### src/rtl/cla_seq_adder.sv
// Sequential adder that walks the operands one byte per cycle through an
// external 8-bit carry-lookahead slice, rippling the carry between bytes.
module cla_seq_adder #(
  parameter int unsigned NBYTES = 4
) (
  input  logic                  clk,
  input  logic                  rst,
  input  logic                  start,
  input  logic [8*NBYTES-1:0]   op_a,
  input  logic [8*NBYTES-1:0]   op_b,
  input  logic                  op_cin,
  output logic                  busy,
  output logic                  done,
  output logic [8*NBYTES-1:0]   sum,
  output logic                  cout,
  output logic                  ovf,
  output logic                  grp_p,
  output logic [7:0]            cla_a,
  output logic [7:0]            cla_b,
  output logic                  cla_cin,
  input  logic [7:0]            cla_sum,
  input  logic                  cla_cout,
  input  logic                  cla_pg,
  input  logic                  cla_gg
);

  localparam int unsigned W  = 8 * NBYTES;
  localparam int unsigned IW = (NBYTES > 1) ? $clog2(NBYTES) : 1;

  typedef enum logic [1:0] {IDLE, RUN, DONE} state_t;

  state_t          state_q, state_d;
  logic [IW-1:0]   idx_q, idx_d;
  logic            c_q, c_d;
  logic            pacc_q, pacc_d;
  logic [W-1:0]    a_q, a_d;
  logic [W-1:0]    b_q, b_d;
  logic [W-1:0]    work_q, work_d;
  logic [W-1:0]    sum_q, sum_d;
  logic            cout_q, cout_d;
  logic            ovf_q, ovf_d;
  logic            grp_p_q, grp_p_d;
  logic            last_byte;
  logic            gg_unused;

  assign gg_unused = cla_gg;
  assign last_byte = (idx_q == IW'(NBYTES - 1));

  always_comb begin
    state_d = state_q;
    idx_d   = idx_q;
    c_d     = c_q;
    pacc_d  = pacc_q;
    a_d     = a_q;
    b_d     = b_q;
    work_d  = work_q;
    sum_d   = sum_q;
    cout_d  = cout_q;
    ovf_d   = ovf_q;
    grp_p_d = grp_p_q;
    case (state_q)
      IDLE, DONE: begin
        if (start) begin
          state_d = RUN;
          a_d     = op_a;
          b_d     = op_b;
          idx_d   = '0;
          c_d     = op_cin;
          pacc_d  = 1'b1;
        end else begin
          state_d = IDLE;
        end
      end
      RUN: begin
        work_d[idx_q*8 +: 8] = cla_sum;
        c_d    = cla_cout;
        pacc_d = pacc_q & cla_pg;
        idx_d  = idx_q + IW'(1);
        // Published results live apart from the working sum so they stay
        // stable until this operation completes.
        if (last_byte) begin
          state_d = DONE;
          idx_d   = '0;
          sum_d   = work_d;
          cout_d  = cla_cout;
          ovf_d   = (a_q[W-1] == b_q[W-1]) && (cla_sum[7] != a_q[W-1]);
          grp_p_d = pacc_q & cla_pg;
        end
      end
      default: state_d = IDLE;
    endcase
  end

  always_ff @(posedge clk) begin
    if (rst) begin
      state_q <= IDLE;
      idx_q   <= '0;
      c_q     <= 1'b0;
      pacc_q  <= 1'b0;
      a_q     <= '0;
      b_q     <= '0;
      work_q  <= '0;
      sum_q   <= '0;
      cout_q  <= 1'b0;
      ovf_q   <= 1'b0;
      grp_p_q <= 1'b0;
    end else begin
      state_q <= state_d;
      idx_q   <= idx_d;
      c_q     <= c_d;
      pacc_q  <= pacc_d;
      a_q     <= a_d;
      b_q     <= b_d;
      work_q  <= work_d;
      sum_q   <= sum_d;
      cout_q  <= cout_d;
      ovf_q   <= ovf_d;
      grp_p_q <= grp_p_d;
    end
  end

  always_comb begin
    cla_a   = '0;
    cla_b   = '0;
    cla_cin = 1'b0;
    if (state_q == RUN) begin
      cla_a   = a_q[idx_q*8 +: 8];
      cla_b   = b_q[idx_q*8 +: 8];
      cla_cin = c_q;
    end
  end

  assign busy  = (state_q == RUN);
  assign done  = (state_q == DONE);
  assign sum   = sum_q;
  assign cout  = cout_q;
  assign ovf   = ovf_q;
  assign grp_p = grp_p_q;

endmodule

### config.mk
export PLATFORM = asap7
export DESIGN_NAME = cla_seq_adder
export DESIGN_NICKNAME = d
export VERILOG_FILES = /design/src/rtl/cla_seq_adder.sv
export SDC_FILE = /design/constraint.sdc
export NUM_CORES = 1
export LEC_CHECK = 0
export BUFFER_PORTS_ARGS = -buffer_cell BUFx2_ASAP7_75t_R
export CELL_PAD_IN_SITES_DETAIL_PLACEMENT = 1
export CELL_PAD_IN_SITES_GLOBAL_PLACEMENT = 1
export CORE_MARGIN = 1.2
export CORE_UTILIZATION = 30
export CORNER = TC
export DETAILED_ROUTE_END_ITERATION = 16
export MAX_ROUTING_LAYER = M5
export PLACE_DENSITY_LB_ADDON = 0.2
export SKIP_LAST_GASP = 1
export SYNTH_ARGS = -nofsm -noshare
export SYNTH_HDL_FRONTEND = slang
export SYNTH_SLANG_ARGS = --single-unit
### constraint.sdc
# times in ps, capacitances in fF
create_clock -name clk -period 350 [get_ports clk]
set_input_delay 70 -clock clk [delete_from_list [all_inputs] [get_ports clk]]
set_output_delay 70 -clock clk [all_outputs]
set_load 5 [all_outputs]
==> results of run 1 <==
per-stage QoR:
stage	setup slack, ps	instances	power (W)
6_report	-24.3	908	0.00118
5_1_grt	-36.6	908	0.00122
4_1_cts	-21.8	908	0.00119
3_5_place_dp	57.6	869	0.000652
3_3_place_gp	56.9	869	0.000651
2_1_floorplan	69.3	668	0.000622
placed cells by master, fill, tap and decap left out, types with 5 or more instances in the layout:
master    Yosys  final
BUFx10        0     20
AOI211x1      8      8
BUFx3        10      7
AND3x1        5      5
INVx1       104    103
BUFx6f        5     20
NAND2x1      97     96
OA21x2       17     17
AND5x1        8      8
AO31x2       10     10
OR5x1        18     18
BUFx2        52    115
OA211x2     140    140
DFFHQNx1    129    127
OR4x1        34     34
AOI21x1      11     11
BUFx4f        5      8
layer usage:
metal | part of all wire (%) | vias up
M7 | 0 | -
M6 | 0 | 0
M5 | 4.3 | 0
M4 | 6.3 | 78
M3 | 47 | 301
M2 | 42 | 3486
M1 | - | 2547
power by group through the flow:
stage                     clock network [W]  logic, W  registers [W]
final                              0.000533  0.000165       0.000487
after global routing               0.000555  0.000175       0.000488
after CTS                          0.000538  0.000165       0.000488
after detailed placement                  0  0.000151       0.000501
after global placement                    0  0.000150       0.000500
after floorplan                           0  0.000123       0.000499
worst paths after layout:
check | end | slack (ps) | depth (start not counted)
setup reg to reg | work_q[8] | 43 | 5
setup / recovery | cla_b[5] | -24 | 6
hold reg to reg | work_q[4] | 59 | 1
hold / removal | a_q[29] | 13 | 2
kinds of logic (layout without fill, tap and decap cells):
kind of cell           after synthesis  count (layout)  share of synthesized area, %
AOI/OAI and AO/OA                  188             188                          26.5
buffers and inverters              178             292                          12.0
and+or+nand+nor                    173             173                          19.0
DFF                                129             129                          42.5
sequential cells by signal, summed over array words and instances, names as in the netlist, 2 cells and up:
name / count
sum: 32
state_q: 2
work_q: 24
b_q: 32
idx_q: 2
a_q: 32
area by class of cell:
type                            count  area [um2]
Fill cell                        1652         185
Multi-Input combinational cell    361        40.3
Sequential cell                   129        37.7
Timing Repair Buffer              154        14.1
Clock buffer                       25        5.48
Inverter                          106        4.69
Tap cell                          126        3.67
Clock inverter                      7       0.627
critical path, cell delays in order, from the launching register on:
cell      delay (ps)
DFFHQNx3          76
BUFx6f            28
BUFx16f           23
NAND2x1           11
OA211x2           30
OA21x2            24
BUFx6f            20
timing repair:
| action | CTS | global route |
|---|---|---|
| gates cloned | 5 | 0 |
| hold buffers | 0 | 0 |
| pin swaps | 2 | 2 |
| resized for setup | 58 | 9 |
| endpoints found under the setup margin | 18 | 19 |
| setup buffers | 2 | 0 |
==> run metrics, run 1 <==
outcome finished with violations; failing checks negative setup slack; global-route wire length before repair 3330 um; placed inst area 97.6 um2; Max Transition Viols Final 0; area grow syn2layout 20.4%; Die X-Extent 19.6 um; Post-Syn Instances 668; ys flop type DFFHQNx1; Synth area leader DFFHQNx1; I/O Buffers 131; H-tree levels 4; Sw Share 24.9%; worst r2r src idx_q[0]; Synth async-reset ratio 0%; row cnt 63; relative slew slack 74.7%; grt M2 use 15.3%; P_leak 101 nW; drt first pass iters 6; post-synthesis register bit count 129; sequential share of the synthesized area 42.5%; Clock Power Share 44.9%; crit path max fanout 8; PwrDens 11100 nW/um2; Iteration-0 DRC Markers 119; Worst-path clk slew 16 ps; total die area 383 um2; Post-synth top cells OA211x2 (140), DFFHQNx1 (129), INVx1 (104), NAND2x1 (97), BUFx2 (52); Reg power frac 41.1%; Comb power frac 13.9%; wire length per cell 2.39 um; Fin Clk Skew 10.2 ps; switching power 0.000295 W; max cap viols 0; Synth area leaders DFFHQNx1 (43%), OA211x2 (18%), NAND2x1 (9.6%), INVx1 (5.1%), BUFx2 (4.3%); GPL Wtd Cong 0.549; clock buffer depth 2; final hold vios 0; critical path class reg -> out; Final Net Count 848; GR peak layer M2; routed wl M3 1020 um; worst hold path type in -> reg; internal power 0.000890 W; vias in the first global route 6352; grt total ovfl 0; Yosys cell types 27; worst setup path start idx_q[0]; IO Count 133; GR Layer Usage M3 13.5%; die height 19.6 um; Detail Route M4 WL 136 um; routed vias 6412; Final Critical Period 374 ps; detailed-route DRC error count 0; unrepaired setup endpoints after global routing yes; DRT antenna net count 0; vias per cell 7.06; startpoint types register; worst IR drop on VDD 3.17 mV; Tcrit/Tclk final 107%; clock latency on the worst-skew pair 88 ps; dpl hpwl 1450 um; Highest Clock Rate 2670 MHz; Worst Path Arrival 304 ps; Setup violations, final 16; final core occ 36.6%; gr usage total 8.93%; Final WS setup -24.3 ps; HP Start op_a[29]; core footprint 291 um2; WL final 2170 um; most frequent cell after synthesis OA211x2; layout cell share with drive strength beyond 1 46.9%; Slew @ Worst Pin 81.0 ps; Mapped Nets 747; post-route setup TNS -348 ps; M4 Resource Use GR 2.32%; cts bufs inserted 17; antenna cells 0; yosys warns 1; Clk Tree Root Cell BUFx4; CP endpoint kind output pin; Num Clock Sinks 129; Critical Path RT 280 ps; Syn Std Cell Area 88.5 um2; TritonCTS clock tree done; WL M2 914 um; effective utilization at floorplan 30.4%; Mapped Avg Cell Area 0.132 um2; final hold slack 12.8 ps; fin area 107 um2; pin count of the biggest net entering global routing 59; post-synth top area share 42.5%
(Power assumes the default switching activity.)
==> inputs of run 2 (changes only) <==
Settings changed: BUFFER_PORTS_ARGS -buffer_cell BUFx2_ASAP7_75t_R to not set, DONT_BUFFER_PORTS set to 1, REMOVE_ABC_BUFFERS set to 1, SKIP_CTS_REPAIR_TIMING set to 1.
==> run 2 against run 1 <==
Against the previous run:
- the flow still finishes with violations (negative setup slack)
- critical path depth decreased by 1
- non-clock buffer count decreased by 59
- clock power increased by 3.9%
- routed wire length increased by 1.7%
- power increased by 0.90%
- fmax increased by 3.5%
- worst setup slack improved by 13 ps
- highest routed layer unchanged
==> run metrics, run 2 (synthesized netlist as in run 1, its figures left out) <==
total die area 383 um2; Sw Share 24.4%; Num Clock Sinks 129; worst setup path start idx_q[0]; Die X-Extent 19.6 um; most frequent cells in the layout OA211x2 (140), DFFHQNx1 (126), INVx1 (103), NAND2x1 (96), BUFx2 (68); PwrDens 11800 nW/um2; H-tree levels 4; Critical Path RT 280 ps; antenna cells 0; die height 19.6 um; grt total ovfl 0; fin area 102 um2; Non-Filler Instances 849; Iteration-0 DRC Markers 145; Comb power frac 12.9%; Clock Power Share 46.3%; Final Critical Period 362 ps; Final WS setup -11.7 ps; Fin Clk Skew 5.68 ps; worst IR drop on VDD 3.42 mV; Max Transition Viols Final 0; CP endpoint kind output pin; DRT antenna net count 0; core footprint 291 um2; Worst-path clk slew 15 ps; clock buffer depth 2; IO Count 133; final core occ 34.9%; Tcrit/Tclk final 103%; P_leak 91.9 nW; Filler Cell Count 1602; outcome finished with violations; gr usage total 8.55%; WL M2 913 um; placed inst area 88.2 um2; relative slew slack 61.7%; max cap viols 0; GPL Wtd Cong 0.550; detailed-route DRC error count 0; row cnt 63; startpoint types register; Slew @ Worst Pin 122 ps; switching power 0.000292 W; drt first pass iters 4; area grow syn2layout 14.9%; TritonCTS clock tree done; final hold vios 0; I/O Buffers 0; cts bufs inserted 17; unrepaired setup endpoints after global routing yes; vias per cell 7.29; worst hold path type in -> reg; Place WS 50.0 ps; Setup violations, final 16; global-route wire length before repair 3130 um; most common cell after layout, fill and taps aside OA211x2; clock latency on the worst-skew pair 85 ps; vias in the first global route 5666; dpl cells 739; worst r2r src idx_q[0]; internal power 0.000904 W; final hold slack 7.34 ps; critical path class reg -> out; Clk Tree Root Cell BUFx4; pin count of the biggest net entering global routing 92; Reg power frac 40.7%; dpl hpwl 1340 um; HP Start cla_sum[3]; Detail Route M4 WL 196 um; wire length per cell 2.60 um; Final Net Count 789; effective utilization at floorplan 30.4%; crit path max fanout 9; Highest Clock Rate 2760 MHz; routed wl M3 1020 um; routed vias 6188; WL final 2200 um; Worst Path Arrival 292 ps; layout cell share with drive strength beyond 1 42.9%; failing checks negative setup slack
run 2: cell types whose count changed in the layout (fill, tap and decap cells not counted), sizes merged:
cell,delta
BUF,-58
INV,-1
run 2: worst max-delay path: stages (launching register included):
cell and delay [ps]:
DFFHQNx3 72, BUFx3 30, BUFx8 31, NAND2x1 11, OA211x2 28, OA21x2 32
run 2: per-layer routing:
| layer | up-vias | track usage [%] | share of wire (%) |
|---|---|---|---|
| M1 | 2429 | - | - |
| M2 | 3384 | 13.8 | 41 |
| M3 | 296 | 12.3 | 46 |
| M4 | 79 | 3.84 | 8.9 |
| M5 | 0 | 2.37 | 3.2 |
| M6 | 0 | - | 0 |
| M7 | - | - | 0 |
run 2: power by group through the flow:
stage               sequential, W  clock, W  combinational (W)
global route             0.000488  0.000576           0.000164
CTS                      0.000489  0.000561           0.000128
global placement         0.000502         0           0.000126
finish                   0.000487  0.000554           0.000155
floorplan                0.000508         0           0.000115
detailed placement       0.000502         0           0.000127
run 2: layout make-up:
| cell class | instances | area [um2] | area share [%] |
|---|---|---|---|
| repair buffers | 95 | 8.85 | 8.71 |
| clock inverters | 6 | 0.554 | 0.545 |
| inverters | 106 | 4.71 | 4.63 |
| well taps | 126 | 3.67 | 3.61 |
| multi-input cells | 361 | 40.3 | 39.7 |
| clock buffers | 26 | 5.83 | 5.74 |
| flip-flops and latches | 129 | 37.7 | 37.1 |
run 2: stage by stage:
step                total power, W  TNS, ps
floorplan                 0.000624   -41000
global placement          0.000628        0
detailed placement        0.000630        0
CTS                        0.00118     -573
global route               0.00123     -319
finish                     0.00120     -121
run 2: final timing paths:
check | cells past startpoint | end | slack (ps)
min | 3 | sum[27] | 7
min reg2reg | 1 | work_q[2] | 59
max | 5 | cla_a[0] | -12
max reg2reg | 5 | idx_q[1] | 51
==> inputs of run 3 (changes only) <==
Settings changed: CORE_UTILIZATION 30 to 40.
==> run 3 against run 2 <==
Against the previous run:
- the flow still finishes with violations (negative setup slack)
- die area shrank 22%
- worst hold slack lost 0.10 ps
- register-to-register slack gained 12 ps
- flip-flop and latch count is the same
- first-iteration DRC count grew 34%
- critical path type unchanged
- largest cell class unchanged
==> run metrics, run 3 (synthesized netlist as in run 1, its figures left out) <==
outcome finished with violations; failing checks negative setup slack; drt first pass iters 6; final hold vios 0; critical path class reg -> out; Num Clock Sinks 129; clock buffer depth 2; core footprint 216 um2; final hold slack 7.24 ps; WL final 2030 um; Clock Power Share 45.8%; Comb power frac 12.9%; wire length per cell 2.45 um; die height 17.3 um; routed vias 6211; vias in the first global route 5746; Fin Clk Skew 4.50 ps; relative slew slack 61.8%; I/O Buffers 0; IO Count 133; worst IR drop on VDD 3.34 mV; gr usage total 10.3%; worst hold path type in -> reg; effective utilization at floorplan 41.0%; Sw Share 24.3%; Max Transition Viols Final 0; GPL Wtd Cong 0.554; detailed-route DRC error count 0; crit path max fanout 20; pin count of the biggest net entering global routing 46; layout cell share with drive strength beyond 1 42.6%; Final WS setup -3.74 ps; grt total ovfl 0; Final Critical Period 354 ps; area grow syn2layout 13.6%; cts bufs inserted 17; placed inst area 87.9 um2; unrepaired setup endpoints after global routing yes; TritonCTS clock tree done; switching power 0.000286 W; H-tree levels 4; DRT antenna net count 0; vias per cell 7.49; max cap viols 0; total die area 298 um2; Iteration-0 DRC Markers 195; P_leak 90.4 nW; Filler Cell Count 1353; Slew @ Worst Pin 122 ps; CP endpoint kind output pin; most frequent cells in the layout OA211x2 (140), DFFHQNx1 (127), INVx1 (103), NAND2x1 (95), BUFx2 (67); Setup violations, final 11; Tcrit/Tclk final 101%; largest stage delay on the critical path 71 ps; Top Family by Delay on Critical Path flip-flops; internal power 0.000892 W; Die X-Extent 17.3 um; Highest Clock Rate 2830 MHz; antenna cells 0; clock latency on the worst-skew pair 82 ps; CP cell instances BUFx3 > BUFx12f > NAND2x1 > OA211x2 > OA21x2; Worst Path Arrival 284 ps; most common cell after layout, fill and taps aside OA211x2; row cnt 54; Worst-path clk slew 15 ps; Buf/Inv on CP 2; Slowest-stage cell, CP DFFHQNx3; dpl hpwl 1270 um; fin area 100 um2; Clk Tree Root Cell BUFx4; Reg power frac 41.4%; Critical Path RT 280 ps; startpoint types register; PwrDens 11700 nW/um2; global-route wire length before repair 2990 um; Final Net Count 787
==> run 3: per-layer routing <==
metal  track usage (%)  vias to the layer above  wire length, um
M4                4.35                       87              161
M2                16.1                     3403              792
M6                   -                        0                0
M7                   -                        -                0
M3                15.1                      296              989
M5                3.24                        0               86
M1                   -                     2425                -
==> run 3: power groups by stage <==
stage                     Clock, W  Combinational, W  Sequential, W
after global routing      0.000560          0.000160       0.000489
after floorplan                  0          0.000115       0.000508
after detailed placement         0          0.000128       0.000502
after CTS                 0.000547          0.000129       0.000489
after global placement           0          0.000126       0.000501
final                     0.000539          0.000151       0.000488
==> run 3: per-stage QoR <==
step                      utilization, %  power (W)  setup TNS (ps)  setup WS, ps  instances
final                               46.6    0.00118           -24.0         -3.74        829
after global routing                46.6    0.00121            -205         -13.7        829
after CTS                           43.7    0.00116            -384         -30.7        756
after detailed placement            40.8   0.000629               0          44.1        724
after global placement              40.8   0.000627               0          45.2        724
after floorplan                        -   0.000624          -41000          -456        596
==> run 3: final timing paths <==
path | from | endpoint | slack [ps] | depth (start not counted)
hold reg to reg | work_q[0] | work_q[0] | 59 | 1
hold / removal | cla_sum[2] | sum[26] | 7 | 3
setup reg to reg | idx_q[0] | idx_q[1] | 63 | 5
setup / recovery | idx_q[0] | cla_a[3] | -4 | 5
==> run 3: area by class of cell <==
class / instances / area, um2 / area share [%]
multi-input combinational: 361 / 40.3 / 40.1
tap: 108 / 3.15 / 3.13
clock buffer: 26 / 5.69 / 5.66
inverter: 106 / 4.71 / 4.69
clock inverter: 6 / 0.569 / 0.566
timing repair buffer: 93 / 8.38 / 8.34
sequential: 129 / 37.7 / 37.5
==> run 3: worst reg2reg max path, delay by kind of cell, from the launching register on <==
family                 cells  stage delay [ps]
AO/OA/AOI/OAI              1               45
buffers and inverters      3               89
flip-flops                 1               71
AND/OR/NAND/NOR            1               68
